$ cat config.mk
export PLATFORM = asap7
export DESIGN_NAME = uart_rx
export DESIGN_NICKNAME = d
export VERILOG_FILES = /design/src/rtl/uart_rx.sv
export SDC_FILE = /design/constraint.sdc
export NUM_CORES = 1
export LEC_CHECK = 0
export BUFFER_PORTS_ARGS = -buffer_cell BUFx2_ASAP7_75t_R
export CORE_ASPECT_RATIO = 1.75
export CORE_UTILIZATION = 40
export CORNER = BC
export CTS_BUF_LIST = BUFx4_ASAP7_75t_R BUFx8_ASAP7_75t_R
export DETAILED_ROUTE_END_ITERATION = 10
export SYNTH_ARGS = -nofsm -noshare
export SYNTH_HDL_FRONTEND = slang
export SYNTH_SLANG_ARGS = --single-unit
export TNS_END_PERCENT = 10
$ cat constraint.sdc
# times in ps, capacitances in fF
create_clock -name clk -period 160 [get_ports clk]
set_clock_uncertainty 5 [all_clocks]
set_input_delay 16 -clock clk [delete_from_list [all_inputs] [get_ports clk]]
set_output_delay 16 -clock clk [all_outputs]
set_load 10 [all_outputs]
$ cat src/rtl/uart_rx.sv
// uart_rx: UART receiver driven by a 16x (OVERSAMPLE) rx_enable tick.
// Synchronises rx, qualifies the start bit at mid-bit, samples LSB-first
// data at mid-bit, checks the stop bit and hands the byte to the host via a
// sticky rx_valid / rx_ack handshake. Flags framing errors and overruns.
// Optional build macro: UART_RX_PARITY_EN adds an even-parity bit after the
// data bits and a parity_err output.
module uart_rx #(
    parameter int OVERSAMPLE = 16,
    parameter int DATA_BITS  = 8
) (
    input  logic                 clk,
    input  logic                 rst,
    input  logic                 rx_enable,
    input  logic                 rx,
    input  logic                 rx_ack,
    output logic [DATA_BITS-1:0] data_out,
    output logic                 rx_valid,
    output logic                 frame_err,
    output logic                 overrun,
`ifdef UART_RX_PARITY_EN
    output logic                 parity_err,
`endif
    output logic                 busy
);

    localparam int TW = $clog2(OVERSAMPLE);
    localparam int BW = $clog2(DATA_BITS);

    localparam logic [TW-1:0] TICK_HALF_LAST = TW'(OVERSAMPLE / 2 - 1);
    localparam logic [TW-1:0] TICK_FULL_LAST = TW'(OVERSAMPLE - 1);
    localparam logic [TW-1:0] TICK_ONE       = TW'(1);
    localparam logic [BW-1:0] BIT_LAST       = BW'(DATA_BITS - 1);
    localparam logic [BW-1:0] BIT_ONE        = BW'(1);

    typedef enum logic [2:0] {
        S_IDLE   = 3'd0,
        S_START  = 3'd1,
        S_DATA   = 3'd2,
        S_PARITY = 3'd3,
        S_STOP   = 3'd4
    } state_t;

`ifdef UART_RX_PARITY_EN
    // Even parity holds when data bits and parity bit XOR to zero.
    function automatic logic even_parity_ok(input logic [DATA_BITS-1:0] d,
                                            input logic                 p);
        return ~((^d) ^ p);
    endfunction
`endif

    logic [1:0]           sync_q;
    logic                 rx_s;

    state_t               state_q, state_d;
    logic [TW-1:0]        tick_q, tick_d;
    logic [BW-1:0]        bit_q, bit_d;
    logic [DATA_BITS-1:0] shift_q, shift_d;
    logic [DATA_BITS-1:0] data_q, data_d;
    logic                 valid_q, valid_d;
    logic                 ferr_q, ferr_d;
    logic                 ovr_q, ovr_d;
    logic                 busy_q, busy_d;
    logic                 good_s;
`ifdef UART_RX_PARITY_EN
    logic                 perr_q, perr_d;
    logic                 par_bad_q, par_bad_d;
`endif

    assign rx_s = sync_q[1];

    // Two-flop synchroniser for the asynchronous serial line (idles high).
    always_ff @(posedge clk or posedge rst) begin
        if (rst) begin
            sync_q <= 2'b11;
        end else begin
            sync_q <= {sync_q[0], rx};
        end
    end

    // Next-state logic: frame sequencing on rx_enable ticks plus handshake/flags.
    always_comb begin
        state_d = state_q;
        tick_d  = tick_q;
        bit_d   = bit_q;
        shift_d = shift_q;
        ferr_d  = 1'b0;
        good_s  = 1'b0;
`ifdef UART_RX_PARITY_EN
        perr_d    = 1'b0;
        par_bad_d = par_bad_q;
`endif
        if (rx_enable) begin
            case (state_q)
                S_IDLE: begin
                    tick_d = '0;
                    if (!rx_s) begin
                        state_d = S_START;
                    end else begin
                        state_d = S_IDLE;
                    end
                end
                S_START: begin
                    if (tick_q == TICK_HALF_LAST) begin
                        tick_d = '0;
                        if (!rx_s) begin
                            state_d = S_DATA;
                            bit_d   = '0;
                        end else begin
                            // Start bit vanished before mid-bit: treat as a glitch.
                            state_d = S_IDLE;
                        end
                    end else begin
                        tick_d = tick_q + TICK_ONE;
                    end
                end
                S_DATA: begin
                    if (tick_q == TICK_FULL_LAST) begin
                        tick_d  = '0;
                        shift_d = {rx_s, shift_q[DATA_BITS-1:1]};
                        if (bit_q == BIT_LAST) begin
`ifdef UART_RX_PARITY_EN
                            state_d = S_PARITY;
`else
                            state_d = S_STOP;
`endif
                        end else begin
                            bit_d = bit_q + BIT_ONE;
                        end
                    end else begin
                        tick_d = tick_q + TICK_ONE;
                    end
                end
`ifdef UART_RX_PARITY_EN
                S_PARITY: begin
                    if (tick_q == TICK_FULL_LAST) begin
                        tick_d    = '0;
                        par_bad_d = ~even_parity_ok(shift_q, rx_s);
                        state_d   = S_STOP;
                    end else begin
                        tick_d = tick_q + TICK_ONE;
                    end
                end
`endif
                S_STOP: begin
                    if (tick_q == TICK_FULL_LAST) begin
                        tick_d  = '0;
                        state_d = S_IDLE;
                        if (!rx_s) begin
                            // Framing error wins over any parity mismatch.
                            ferr_d = 1'b1;
`ifdef UART_RX_PARITY_EN
                        end else if (par_bad_q) begin
                            perr_d = 1'b1;
`endif
                        end else begin
                            good_s = 1'b1;
                        end
                    end else begin
                        tick_d = tick_q + TICK_ONE;
                    end
                end
                default: begin
                    state_d = S_IDLE;
                    tick_d  = '0;
                end
            endcase
        end else begin
            state_d = state_q;
            tick_d  = tick_q;
        end

        if (good_s) begin
            data_d  = shift_q;
            valid_d = 1'b1;
        end else if (rx_ack) begin
            data_d  = data_q;
            valid_d = 1'b0;
        end else begin
            data_d  = data_q;
            valid_d = valid_q;
        end

        // Overrun only when the old byte is still unconsumed this very cycle.
        ovr_d  = good_s & valid_q & ~rx_ack;
        busy_d = (state_d != S_IDLE);
    end

    // State, counters, shift register and registered outputs.
    always_ff @(posedge clk or posedge rst) begin
        if (rst) begin
            state_q <= S_IDLE;
            tick_q  <= '0;
            bit_q   <= '0;
            shift_q <= '0;
            data_q  <= '0;
            valid_q <= 1'b0;
            ferr_q  <= 1'b0;
            ovr_q   <= 1'b0;
            busy_q  <= 1'b0;
        end else begin
            state_q <= state_d;
            tick_q  <= tick_d;
            bit_q   <= bit_d;
            shift_q <= shift_d;
            data_q  <= data_d;
            valid_q <= valid_d;
            ferr_q  <= ferr_d;
            ovr_q   <= ovr_d;
            busy_q  <= busy_d;
        end
    end

`ifdef UART_RX_PARITY_EN
    // Parity mismatch latch and its registered error pulse.
    always_ff @(posedge clk or posedge rst) begin
        if (rst) begin
            par_bad_q <= 1'b0;
            perr_q    <= 1'b0;
        end else begin
            par_bad_q <= par_bad_d;
            perr_q    <= perr_d;
        end
    end

    assign parity_err = perr_q;
`endif

    assign data_out  = data_q;
    assign rx_valid  = valid_q;
    assign frame_err = ferr_q;
    assign overrun   = ovr_q;
    assign busy      = busy_q;

endmodule
Yosys cells after proc, flatten, opt, wreduce, memory -nomap -nowiden. Cells that the tools add are included.

ROM bits: 0. Bits in latches: 0. Memories kept: 0. Bits in registers: 32. Bits of input ports: 5. Output and inout bits: 12. Logic and storage cells: 58. Memory bits (writable): 0.

Divide/modulo/power cells: 0. Multiply operators: 0. Reduce and logical (&&, ||, !) cells: 7. Equality and inequality tests: 10. Add/sub/neg operators: 2. Bitwise operators: 3. Shift-type cells: 0. Mux-type cells: 26. Order comparisons: 0.

Operators with widths (number): $mux 3 (9); $pmux 3 s4 (1); $mux 1 (11); $mux 4 (2); $ne 2x2->1 const B (4); $pmux 4 s2 (1); $eq 3x3->1 const B (2); $pmux 3 s2 (1); $reduce_and 6->1 (1); $add 4x1->4 const B (1); $eq 4x3->1 const B (1); $eq 4x4->1 const B (1); $reduce_bool 2->1 (2); $add 3x1->3 const B (1); $eq 3x1->1 const B (1); $eq 3x2->1 const B (1); $logic_not 3->1 (1); $reduce_and 3->1 (1); $reduce_bool 3->1 (1); $and 1x1->1 (2); $mux 2 (1); $reduce_or 2->1 (1); $not 1->1 (1).

Logic depth before layout (Yosys ltp). Gate-level depths: netlist of run 1.

Word-level depth: 6. Depth in mapped cells: 7. Gate-level depth less buffers: 5.

Worst setup path before layout of run 1. OpenSTA, ideal clock, no wires.

Path kind: register -> register. Start point: register tick_q[0]. End point: register bit_q[1]. Buffers on the path: 0. Stages on the path, launching flop included: 6. Setup slack: -29.7 ps. Data arrival time: 169.9 ps. Setup time: 14.8 ps. Path through: DFFASRHQNx1 OR4x1 INVx2 AND4x1 AND5x1 AO221x2.

Word-level cells in the longest chain between the ends: 3.

Ends and longest elaborated chain: from (decl) (RTL line 55) `logic [TW-1:0] tick_q, tick_d;`; from (signal assigned) (RTL line 202) `tick_q <= tick_d;`; $eq 4x4->1 or $eq 4x3->1 (tied branches) (RTL line 117, 103); $ne 2x2->1 (no line); $reduce_and 6->1 (no line) (*); to (signal assigned) (RTL line 203) `bit_q <= bit_d;`; to (decl) (RTL line 56) `logic [BW-1:0] bit_q, bit_d;`.

Every way passes the cells marked *; elsewhere a longest branch is shown, timed or not. A chain may end at the register's enable or synchronous reset.

Worst setup path after layout of run 1.
Start point: register tick_q[1]. End point: register bit_q[1].

Same word-level chain as after synthesis.

==> summary.md, run 1 <==
| Metric | Value |
|---|---|
| Status | finished with violations |
| Failing checks | setup timing |
| Die Wd | a little under 8 µm |
| CP Buf/Inv Count | 0 |
| Crit. Startpoint | tick_q[1]$_DFFE_PP0P_ |
| Initial Utilization | 0.411 |
| Critical path endpoint | bit_q[1]$_DFFE_PP0P_ |
| Per-cell routed wire length | about 1.3 µm |
| DR iter-0 viols | 8 |
| ANT cells | 0 |
| Synth Instances | 153 |
| Core area | 57.7 µm² |
| Critical Path Slowest Stage Cell | DFFASRHQNx1 |
| Netlist Area Pre-Place | between 20 and 25 µm² |
| Largest net degree at the start of global routing | 27 |
| Overall routing resource usage | 0.0586 |
| Synth Register Bits | 32 |
| Yosys warns | 1 |
| GRT overflow | 0 |
| Worst hold path type | in2async |
| Total Power | approximately 0.87 mW |
| CP Class | reg2reg |
| Global-route wire length before repair | between 700 and 800 µm |
| R2R cell count | 5 |
| Fraction of synthesized cell area in xor and xnor cells | 0.0203 |
| FF-to-FF End | bit_q[1]$_DFFE_PP0P_ |
| Worst path depth | 5 |
| Data required, critical path | between 150 and 200 ps |
| Clock transition at path regs | 15 ps |
| CTS tree | built |
| Setup crit start kind | flip-flop |
| Placer congestion estimate | slightly above 0.5 |
| Worst-path cell chain | OR3x4, NOR2x2, OA221x2, AND5x1, AO221x2 |
| CTS sink cnt | 32 |
| Area leader, netlist | DFFASRHQNx1 |
| Total CTS buffers | 5 |
| Slew margin rel. | 0.793 |
| Share of layout cells above drive strength 1 | 0.460 |
| IO buf count | 16 |
| Worst Path Arrival | approximately 210 ps |
| Post-layout nets | 242 |
| Vias per cell | around 5.2 |
| Row cnt | 37 |
| R2R setup slack | -26 ps |
| Max Cap Viol | 0 |
| Reg2reg start | tick_q[1]$_DFFE_PP0P_ |
| Maximum vdd ir drop | about 0.013 V |
| Setup TNS | -458 ps |
| Adder-Cell Fraction of Synth Area | 0 |
| Final Critical Period | roughly 190 ps |
| RSZ-0062 raised after global routing | true |
| Clk Latency, worst-skew pair | 40 ps |
| Leak pwr | around 18 nW |
| Synthesized area per cell | around 0.15 µm² |
| DR vias | 1618 |
| Layout area overhead | 34.7% |
| Period utilization | 1.17 |
| Dpl ws | -24.2 ps |
| Worst-path fanout max | 4 |
| Synth area leaders | DFFASRHQNx1 51%, AND2x2 5.2%, OA21x2 4.3%, AOI21x1 3.9%, INVx1 3.9% |
| HPWL Detailed | 322 µm |
| DRT Pass-1 Iters | 2 |
| Crit-path leading delay family | simple AND/OR/NAND/NOR gates |
| Max incr delay on CP | between 50 and 60 ps |
| Final hold vios | 0 |
| Worst-case clock buffer depth | 2 |
| Largest family of logic cells by synthesized area | simple AND/OR/NAND/NOR gates |
| Worst-Margin Slew | about 66 ps |
| Final routed DRC violation total | 0 |
| # setup viols final | 28 |
| CP endpoint kind | flip-flop |
| H-tree depth | 2 |
| Final setup margin | -26.4 ps |
| Fraction of the mapped netlist area in simple logic gates | 0.214 |
| Placed cell area | around 30 µm² |
| Fmax | 5360 MHz |
| IO Pins | 17 |
| Die Footprint | 95.3 µm² |
| Number of max-slew violations in the final report | 0 |
| Vias in the first global route | between 1500 and 2000 |
| Post-synthesis sequential area ratio | 0.512 |
| Netlist cell types | 34 |
| Cell area after layout | between 30 and 40 µm² |
| Clock Root Buffer | BUFx4 |
| PD cells | roughly 27000 mW/mm² |
| WL final | ~400 µm |
| Die Ht | between 10 and 15 µm |
| ANT nets after route | 0 |
| Post-synth top area share | 0.512 |
| Compound-Gate Fraction of Synth Area | 0.171 |
| Most frequent cells in the layout | 32 x DFFASRHQNx1, 32 x TIEHIx1, 27 x BUFx3, 24 x BUFx2, 21 x INVx1 |
## cells in the mapped netlist, drive strengths merged
cell / instances
DFFASRHQN: 32
INV: 25
AND2: 14
NAND2: 10
OA21: 10
OR3: 9
AOI21: 8
BUF: 6
AO21: 5
OAI21: 5
AND3: 4
AND4: 4
OR2: 3
AND5: 2
NOR2: 2
OR5: 2
XOR2: 2
AO221: 1
AO22: 1
AOI211: 1
AOI221: 1
NOR3: 1
OA221: 1
OA22: 1
OR4: 1
TIEHI: 1
XNOR2: 1
## flip-flops by register name, indices dropped and copies added (netlist names)
name       count
data_out       8
shift_q        8
tick_q         4
bit_q          3
state_q        3
sync_q         2
busy           1
frame_err      1
overrun        1
rx_valid       1
## report_power, final
part | internal (mW) | leakage, nW | switching, mW
registers | 0.318 | 3.81 | 0.0452
clock network | 0.130 | 0.685 | 0.0940
logic | 0.152 | 13.3 | 0.132
total | 0.600 | 17.8 | 0.272
## how the worst min path moves through the flow
stage               start              endpoint  slack, ps
finish                rst  rx_valid$_DFFE_PP0P_          3
global route          rst  rx_valid$_DFFE_PP0P_          3
CTS                   rst     overrun$_DFF_PP0_          2
detailed placement     rx   sync_q[0]$_DFF_PP1_         12
global placement       rx   sync_q[0]$_DFF_PP1_         13
floorplan              rx   sync_q[0]$_DFF_PP1_          1
## cell type report
| class | instances | area, µm² |
|---|---|---|
| tie cells | 32 | 1.40 |
| flip-flops and latches | 32 | 12.1 |
| inverters | 25 | 1.17 |
| fillers | 304 | 25.8 |
| well taps | 74 | 2.16 |
| multi-input cells | 89 | 9.96 |
| repair buffers | 52 | 4.26 |
| clock buffers | 7 | 0.860 |
## cells by family (layout without fill, tap and decap cells)
logic type / after synthesis / in the layout
AO/OA/AOI/OAI: 34 / 34
XOR/XNOR: 3 / 3
buffers and inverters: 31 / 84
flip-flops: 32 / 32
other: 1 / 32
AND/OR/NAND/NOR: 52 / 52
## through the flow
stage / hold WS (ps) / utilization / cells
after CTS: 1.85 / 0.550 / 311
after detailed placement: 12.5 / 0.519 / 294
after global placement: 12.5 / 0.519 / 294
final: 2.56 / 0.553 / 311
after floorplan: 1.03 / - / 184
after global routing: 2.63 / 0.553 / 311
## worst reg2reg max path: stages (launching register included)
cell and delay (ps):
DFFASRHQNx1 50, OR3x4 39, NOR2x2 11, OA221x2 22, AND5x1 29, AO221x2 17
## routing by layer
layer  part of all wire  GRT usage  wire length [µm]  up-vias
M7                    0          0                 0        -
M6                    0          0                 0        0
M5                0.024     0.0195                10        0
M4                0.054     0.0192                22       13
M3                 0.61      0.137               250       63
M2                 0.31      0.107               127      902
M1                    -          -                 -      640
## repair_timing
item	CTS	global route
cloned	0	0
resized for setup	2	3
setup buffers	2	0
hold buffers	8	0
pin swaps	6	8
endpoints found under the setup margin	28	30
hold endpoints to repair	9	0
No activity file was read; power rests on OpenSTA's default activity.
==> run 2, diff against run 1 <==
Settings changed: CORE_MARGIN from default to 2.5.
==> run 2 against run 1 <==
The flow still finishes with violations (setup timing). Largest cell class unchanged. Worst hold slack gained 1.3 ps. Highest routed layer unchanged. Via count rose by 2.3%. Routed wire length up 5.1%. Critical path type unchanged. Worst setup slack better by 1.3 ps. Power about the same.
==> summary.md, run 2 (same netlist as run 1, synthesis figures left out) <==
| Metric | Value |
|---|---|
| Global-route wire length before repair | 735 µm (+2.2%) |
| M2 wire length | 140 µm (+10%) |
| Worst-path fanout max | 4 (unchanged) |
| Setup TNS | -434 ps (+24.5 ps) |
| Number of max-slew violations in the final report | 0 (unchanged) |
| Final routed DRC violation total | 0 (unchanged) |
| Per-cell routed wire length | 1.36 µm (+3.5%) |
| DR vias | 1655 (+2.3%) |
| Vias in the first global route | 1655 (+2.1%) |
| Leak pwr | 17.8 nW (about the same) |
| Setup crit start kind | flip-flop |
| DR iter-0 viols | 33 (+25) |
| CTS tree | built |
| Layout area overhead | 36.1% |
| IO buf count | 16 (unchanged) |
| Total CTS buffers | 5 (unchanged) |
| Internal power | 0.577 mW (-3.9%) |
| HPWL Detailed | 342 µm (+6.3%) |
| Fmax | 5400 MHz (+0.68%) |
| Placed cell area | 30.1 µm² (+0.58%) |
| Worst-case clock buffer depth | 2 (unchanged) |
| Worst-Margin Slew | 67.0 ps (+0.723 ps) |
| Final setup margin | -25.2 ps (+1.27 ps) |
| Maximum vdd ir drop | 0.0110 V (-15%) |
| Clock transition at path regs | 16 ps (about the same) |
| Net Sw Frac | 0.338 (+0.0264) |
| Final hold vios | 0 (unchanged) |
| Final Critical Period | 185 ps (-1.27 ps) |
| CP Class | reg2reg |
| Worst hold path type | in2reg |
| Post-layout nets | 248 (+2.5%) |
| Dpl ws | -27.2 ps (-2.99 ps) |
| Core area | 56.2 µm² (-2.7%) |
| DRT Pass-1 Iters | 2 (unchanged) |
| Reg2reg start | tick_q[0]$_DFFE_PP0P_ |
| H-tree depth | 2 (unchanged) |
| Seq pwr share | 0.413 (-0.003) |
| Clock Root Buffer | BUFx4 |
| # setup viols final | 27 (-3.6%) |
| NetSw | 0.295 mW (+8.5%) |
| IO Pins | 17 (unchanged) |
| Vias per cell | 5.24 (+0.67%) |
| Clk Latency, worst-skew pair | 41 ps (about the same) |
| CP endpoint kind | flip-flop |
| Cell area after layout | 32.3 µm² (+1.1%) |
| Crit. Startpoint | tick_q[0]$_DFFE_PP0P_ |
| ANT cells | 0 (unchanged) |
| Clock power share | 0.223 (-0.035) |
| CTS sink cnt | 32 (unchanged) |
| M4 WL post-DR | 27 µm (+23%) |
| Share of layout cells above drive strength 1 | 0.467 (+0.00730) |
| Period utilization | 1.16 (-0.00791) |
| M3 routed WL | 248 µm (-0.80%) |
| PD cells | 27000 mW/mm² (-1.1%) |
| Status | finished with violations |
| Slew margin rel. | 0.791 (-0.00226) |
| Placer congestion estimate | 0.515 (+0.43%) |
| Overall routing resource usage | 0.0347 (-0.0239) |
| Die Ht | 15.2 µm (+25%) |
| Worst Path Arrival | 208 ps (about the same) |
| Die Footprint | 164 µm² (+72%) |
| GRT overflow | 0 (unchanged) |
| RSZ-0062 raised after global routing | true |
| Max Cap Viol | 0 (unchanged) |
| ANT nets after route | 0 (unchanged) |
| Largest net degree at the start of global routing | 24 (-11%) |
| Failing checks | setup timing |
| Comb pwr share | 0.364 (+0.038) |
| Most frequent cells in the layout | 32 x DFFASRHQNx1, 32 x TIEHIx1, 31 x BUFx3, 24 x BUFx2, 21 x INVx1 |
| Initial Utilization | 0.422 (+0.0114) |
| Data required, critical path | 183 ps (+2 ps) |
| Hold path start | rx |
| Die Wd | 10.8 µm (+38%) |
| WL final | 431 µm (+5.1%) |
| Row cnt | 36 (-2.7%) |
run 2: changes by cell type in the layout (fill, tap and decap cells not counted), sizes merged:
cell  previous run  this run
NOR3             1         2
INV             25        28
BUF             59        62
run 2: routing by layer:
metal,track usage,part of all wire,up-vias
M3,0.0773,0.58,65
M5,0.0138,0.032,0
M7,0,0,-
M4,0.0141,0.063,15
M2,0.0617,0.32,921
M6,0,0,0
M1,-,-,654
run 2: final timing paths:
path,end,slack [ps],cells after the start
min in group asynchronous,bit_q[1]$_DFFE_PP0P_,6,4
worst min-delay path,sync_q[0]$_DFF_PP1_,4,4
worst min register to register,sync_q[1]$_DFF_PP1_,27,1
worst max-delay path,bit_q[1]$_DFFE_PP0P_,-25,5
max in group asynchronous,tick_q[2]$_DFFE_PP0P_,94,5
worst max register to register,bit_q[1]$_DFFE_PP0P_,-25,5
run 2: worst max-delay path, cell delays in order, from the launching register on:
cell and delay [ps]:
DFFASRHQNx1 50, OR4x1 36, INVx2 9, AND4x1 25, AND5x1 28, AO221x2 17
run 2: through the flow:
step	power [mW]	hold WS (ps)	utilization	std cells
after floorplan	0.573	1.03	-	184
after global placement	0.644	12.2	0.537	294
after detailed placement	0.650	12.2	0.537	294
after CTS	0.869	2.77	0.573	315
after global routing	0.902	2.76	0.575	316
final	0.871	3.91	0.575	316
run 2: what timing repair did:
action,4_1_cts,5_1_grt
pin swaps,10,6
setup buffers,4,1
hold buffers,8,0
setup endpoints to repair,28,29
hold endpoints to repair,12,0
cloned,1,0
resized for setup,3,0
run 2: power by group through the flow:
stage          Clock (mW)  Sequential [mW]  Combinational, mW
6_report            0.194            0.360              0.317
5_1_grt             0.208            0.363              0.330
4_1_cts             0.198            0.363              0.308
3_5_place_dp            0            0.370              0.279
3_3_place_gp            0            0.369              0.275
2_1_floorplan           0            0.376              0.197
run 2: area by class of cell:
cell class                 count  area (µm²)
inverter                      25        1.17
multi-input combinational     90        9.99
tie                           32        1.40
timing repair buffer          57        4.75
fill                         312        23.9
clock buffer                   5       0.510
sequential                    32        12.1
tap                           72        2.10
clock inverter                 3       0.219
==> run 3, diff against run 2 <==
Settings changed: CORE_MARGIN 2.5 to 1.2, GPL_TIMING_DRIVEN from default to 0.
==> run 3 against run 2 <==
The run still ends with setup timing unresolved. Utilization fell by 3.7 points. First-iteration DRC count fell by 73%. Worst setup slack got worse by 6.2 ps. Register-to-register slack got worse by 6 ps. Critical endpoint unchanged.
==> summary.md, run 3 (same netlist as run 1, synthesis figures left out) <==
| Metric | Value |
|---|---|
| Status | finished with violations |
| Failing checks | setup timing |
| Fmax | 5230 MHz (-3.2%) |
| Worst-path fanout max | 5 (+1) |
| Reg2reg start | tick_q[2]$_DFFE_PP0P_ |
| GR peak layer | M3 |
| Row cnt | 37 (+2.8%) |
| Die Ht | 12.6 µm (-17%) |
| Share of layout cells above drive strength 1 | 0.420 (-0.0476) |
| Post-layout util | 0.537 (-0.0373) |
| Worst-case clock buffer depth | 2 (unchanged) |
| Max Cap Viol | 0 (unchanged) |
| IO Pins | 17 (unchanged) |
| Final hold vios | 0 (unchanged) |
| Vias per cell | 5.09 (-2.7%) |
| CTS sink cnt | 32 (unchanged) |
| Overall routing resource usage | 0.0519 (+0.0172) |
| Post-layout nets | 228 (-8.1%) |
| Global-route wire length before repair | 677 µm (-7.9%) |
| Vias in the first global route | 1543 (-6.8%) |
| Most frequent cells in the layout | 32 x DFFASRHQNx1, 32 x TIEHIx1, 23 x BUFx2, 20 x INVx1, 14 x AND2x2 |
| FF-to-FF End | bit_q[1]$_DFFE_PP0P_ |
| ANT nets after route | 0 (unchanged) |
| Grt M4 use | 0.0211 (+0.00699) |
| RSZ-0062 raised after global routing | true |
| Grt M3 use | 0.125 (+0.0473) |
| Placer congestion estimate | 0.496 (-3.7%) |
| # setup viols final | 27 (unchanged) |
| DR vias | 1518 (-8.3%) |
| Worst-Margin Slew | 198 ps (+131 ps) |
| Layout area overhead | 29.6% |
| Final setup margin | -31.4 ps (-6.19 ps) |
| Worst hold path type | in2reg |
| GRT overflow | 0 (unchanged) |
| Die Wd | 8.22 µm (-24%) |
| Placed cells | 274 (-6.8%) |
| Hold-critical path depth | 4 (unchanged) |
| DRT Pass-1 Iters | 4 (+2) |
| Core area | 57.2 µm² (+1.8%) |
| Hold Crit Endpoint | sync_q[0]$_DFF_PP1_ |
| Setup crit start kind | flip-flop |
| CTS tree | built |
| WL final | 401 µm (-7.0%) |
| Worst Path Arrival | 214 ps (+6 ps) |
| Finished Layout Cells | 298 (-5.7%) |
| Hold Slack | 3.61 ps (-0.293 ps) |
| R2R setup slack | -31 ps (-6 ps) |
| DR iter-0 viols | 9 (-73%) |
| Period utilization | 1.20 (+0.0387) |
| HPWL Detailed | 297 µm (-13%) |
| M4 WL post-DR | 19 µm (-30%) |
| PD cells | 28200 mW/mm² (+4.6%) |
| Clock Root Buffer | BUFx4 |
| Clk Latency, worst-skew pair | 41 ps (about the same) |
| Fillcell total | 326 (+4.5%) |
| Leak pwr | 16.4 nW (-8.0%) |
| Die Footprint | 103 µm² (-37%) |
| H-tree depth | 2 (unchanged) |
| Initial Utilization | 0.415 (-0.00754) |
| IO buf count | 16 (unchanged) |
| Per-cell routed wire length | 1.35 µm (-1.3%) |
| Maximum vdd ir drop | 0.0120 V (+8.7%) |
| M2 wire length | 124 µm (-11%) |
| R2R cell count | 5 (unchanged) |
| Final routed DRC violation total | 0 (unchanged) |
| Hold path start | rx |
| CP endpoint kind | flip-flop |
| Number of max-slew violations in the final report | 0 (unchanged) |
| M2 usage | 0.0803 (+0.0186) |
| Data required, critical path | 182 ps (about the same) |
| Final Critical Period | 191 ps (+6.19 ps) |
| CP Class | reg2reg |
| Clock transition at path regs | 15 ps (about the same) |
| ANT cells | 0 (unchanged) |
| Total CTS buffers | 5 (unchanged) |
| M3 routed WL | 246 µm (-0.81%) |
| Largest net degree at the start of global routing | 33 (+38%) |
| Slew margin rel. | 0.381 (-0.410) |
| Total Power | 0.867 mW (-0.44%) |
==> run 3: per-stage QoR <==
stage / instance area (µm²) / worst slack [ps] / TNS, ps
final: 30.7 / -31.4 / -405
after floorplan: 25.1 / -25.6 / -350
after global placement: 28.4 / -33.5 / -494
after global routing: 30.7 / -33.5 / -515
after CTS: 30.4 / -31.0 / -477
after detailed placement: 28.4 / -33.9 / -532
==> run 3: layer usage <==
metal,part of all wire,up-vias
M1,-,612
M2,0.31,845
M3,0.61,47
M4,0.047,14
M5,0.027,0
M6,0,0
M7,0,-
==> run 3: area by class of cell <==
class,instances,area [µm²],area share
Tap cell,74,2.16,0.0702
Tie cell,32,1.40,0.0456
Clock buffer,8,0.889,0.0290
Sequential cell,32,12.1,0.395
Timing Repair Buffer,32,2.46,0.0802
Inverter,25,1.18,0.0384
Buffer,6,0.816,0.0266
Multi-Input combinational cell,89,9.68,0.315
==> run 3: what timing repair did <==
| action | 4_1_cts | 5_1_grt |
|---|---|---|
| gates resized for setup | 4 | 1 |
| setup buffers | 5 | 3 |
| cloned | 0 | 1 |
| hold buffers | 7 | 0 |
| pin swaps | 6 | 6 |
| endpoints found under the hold margin | 4 | 0 |
| endpoints found under the setup margin | 24 | 27 |
==> run 3: power breakdown <==
group | leakage [nW] | switching, mW | internal, mW
sequential | 3.81 | 0.0527 | 0.318
clock | 0.685 | 0.0982 | 0.132
combinational | 11.9 | 0.122 | 0.144
total | 16.4 | 0.273 | 0.594
==> run 3: how the worst max path moves through the flow <==
stage                            to             startpoint  cells past startpoint  slack, ps
3_5_place_dp   bit_q[1]$_DFFE_PP0P_  tick_q[0]$_DFFE_PP0P_                      5        -34
3_3_place_gp   bit_q[1]$_DFFE_PP0P_  tick_q[0]$_DFFE_PP0P_                      5        -33
5_1_grt        bit_q[1]$_DFFE_PP0P_  tick_q[2]$_DFFE_PP0P_                      5        -33
4_1_cts        bit_q[1]$_DFFE_PP0P_  tick_q[2]$_DFFE_PP0P_                      5        -31
6_report       bit_q[1]$_DFFE_PP0P_  tick_q[2]$_DFFE_PP0P_                      5        -31
2_1_floorplan  bit_q[1]$_DFFE_PP0P_  tick_q[0]$_DFFE_PP0P_                      5        -26
==> run 3: critical path: stages (launching register included) <==
cell         delay, ps
DFFASRHQNx1         53
OR4x1               38
INVx2                9
AND4x1              26
AND5x1              29
AO221x2             17
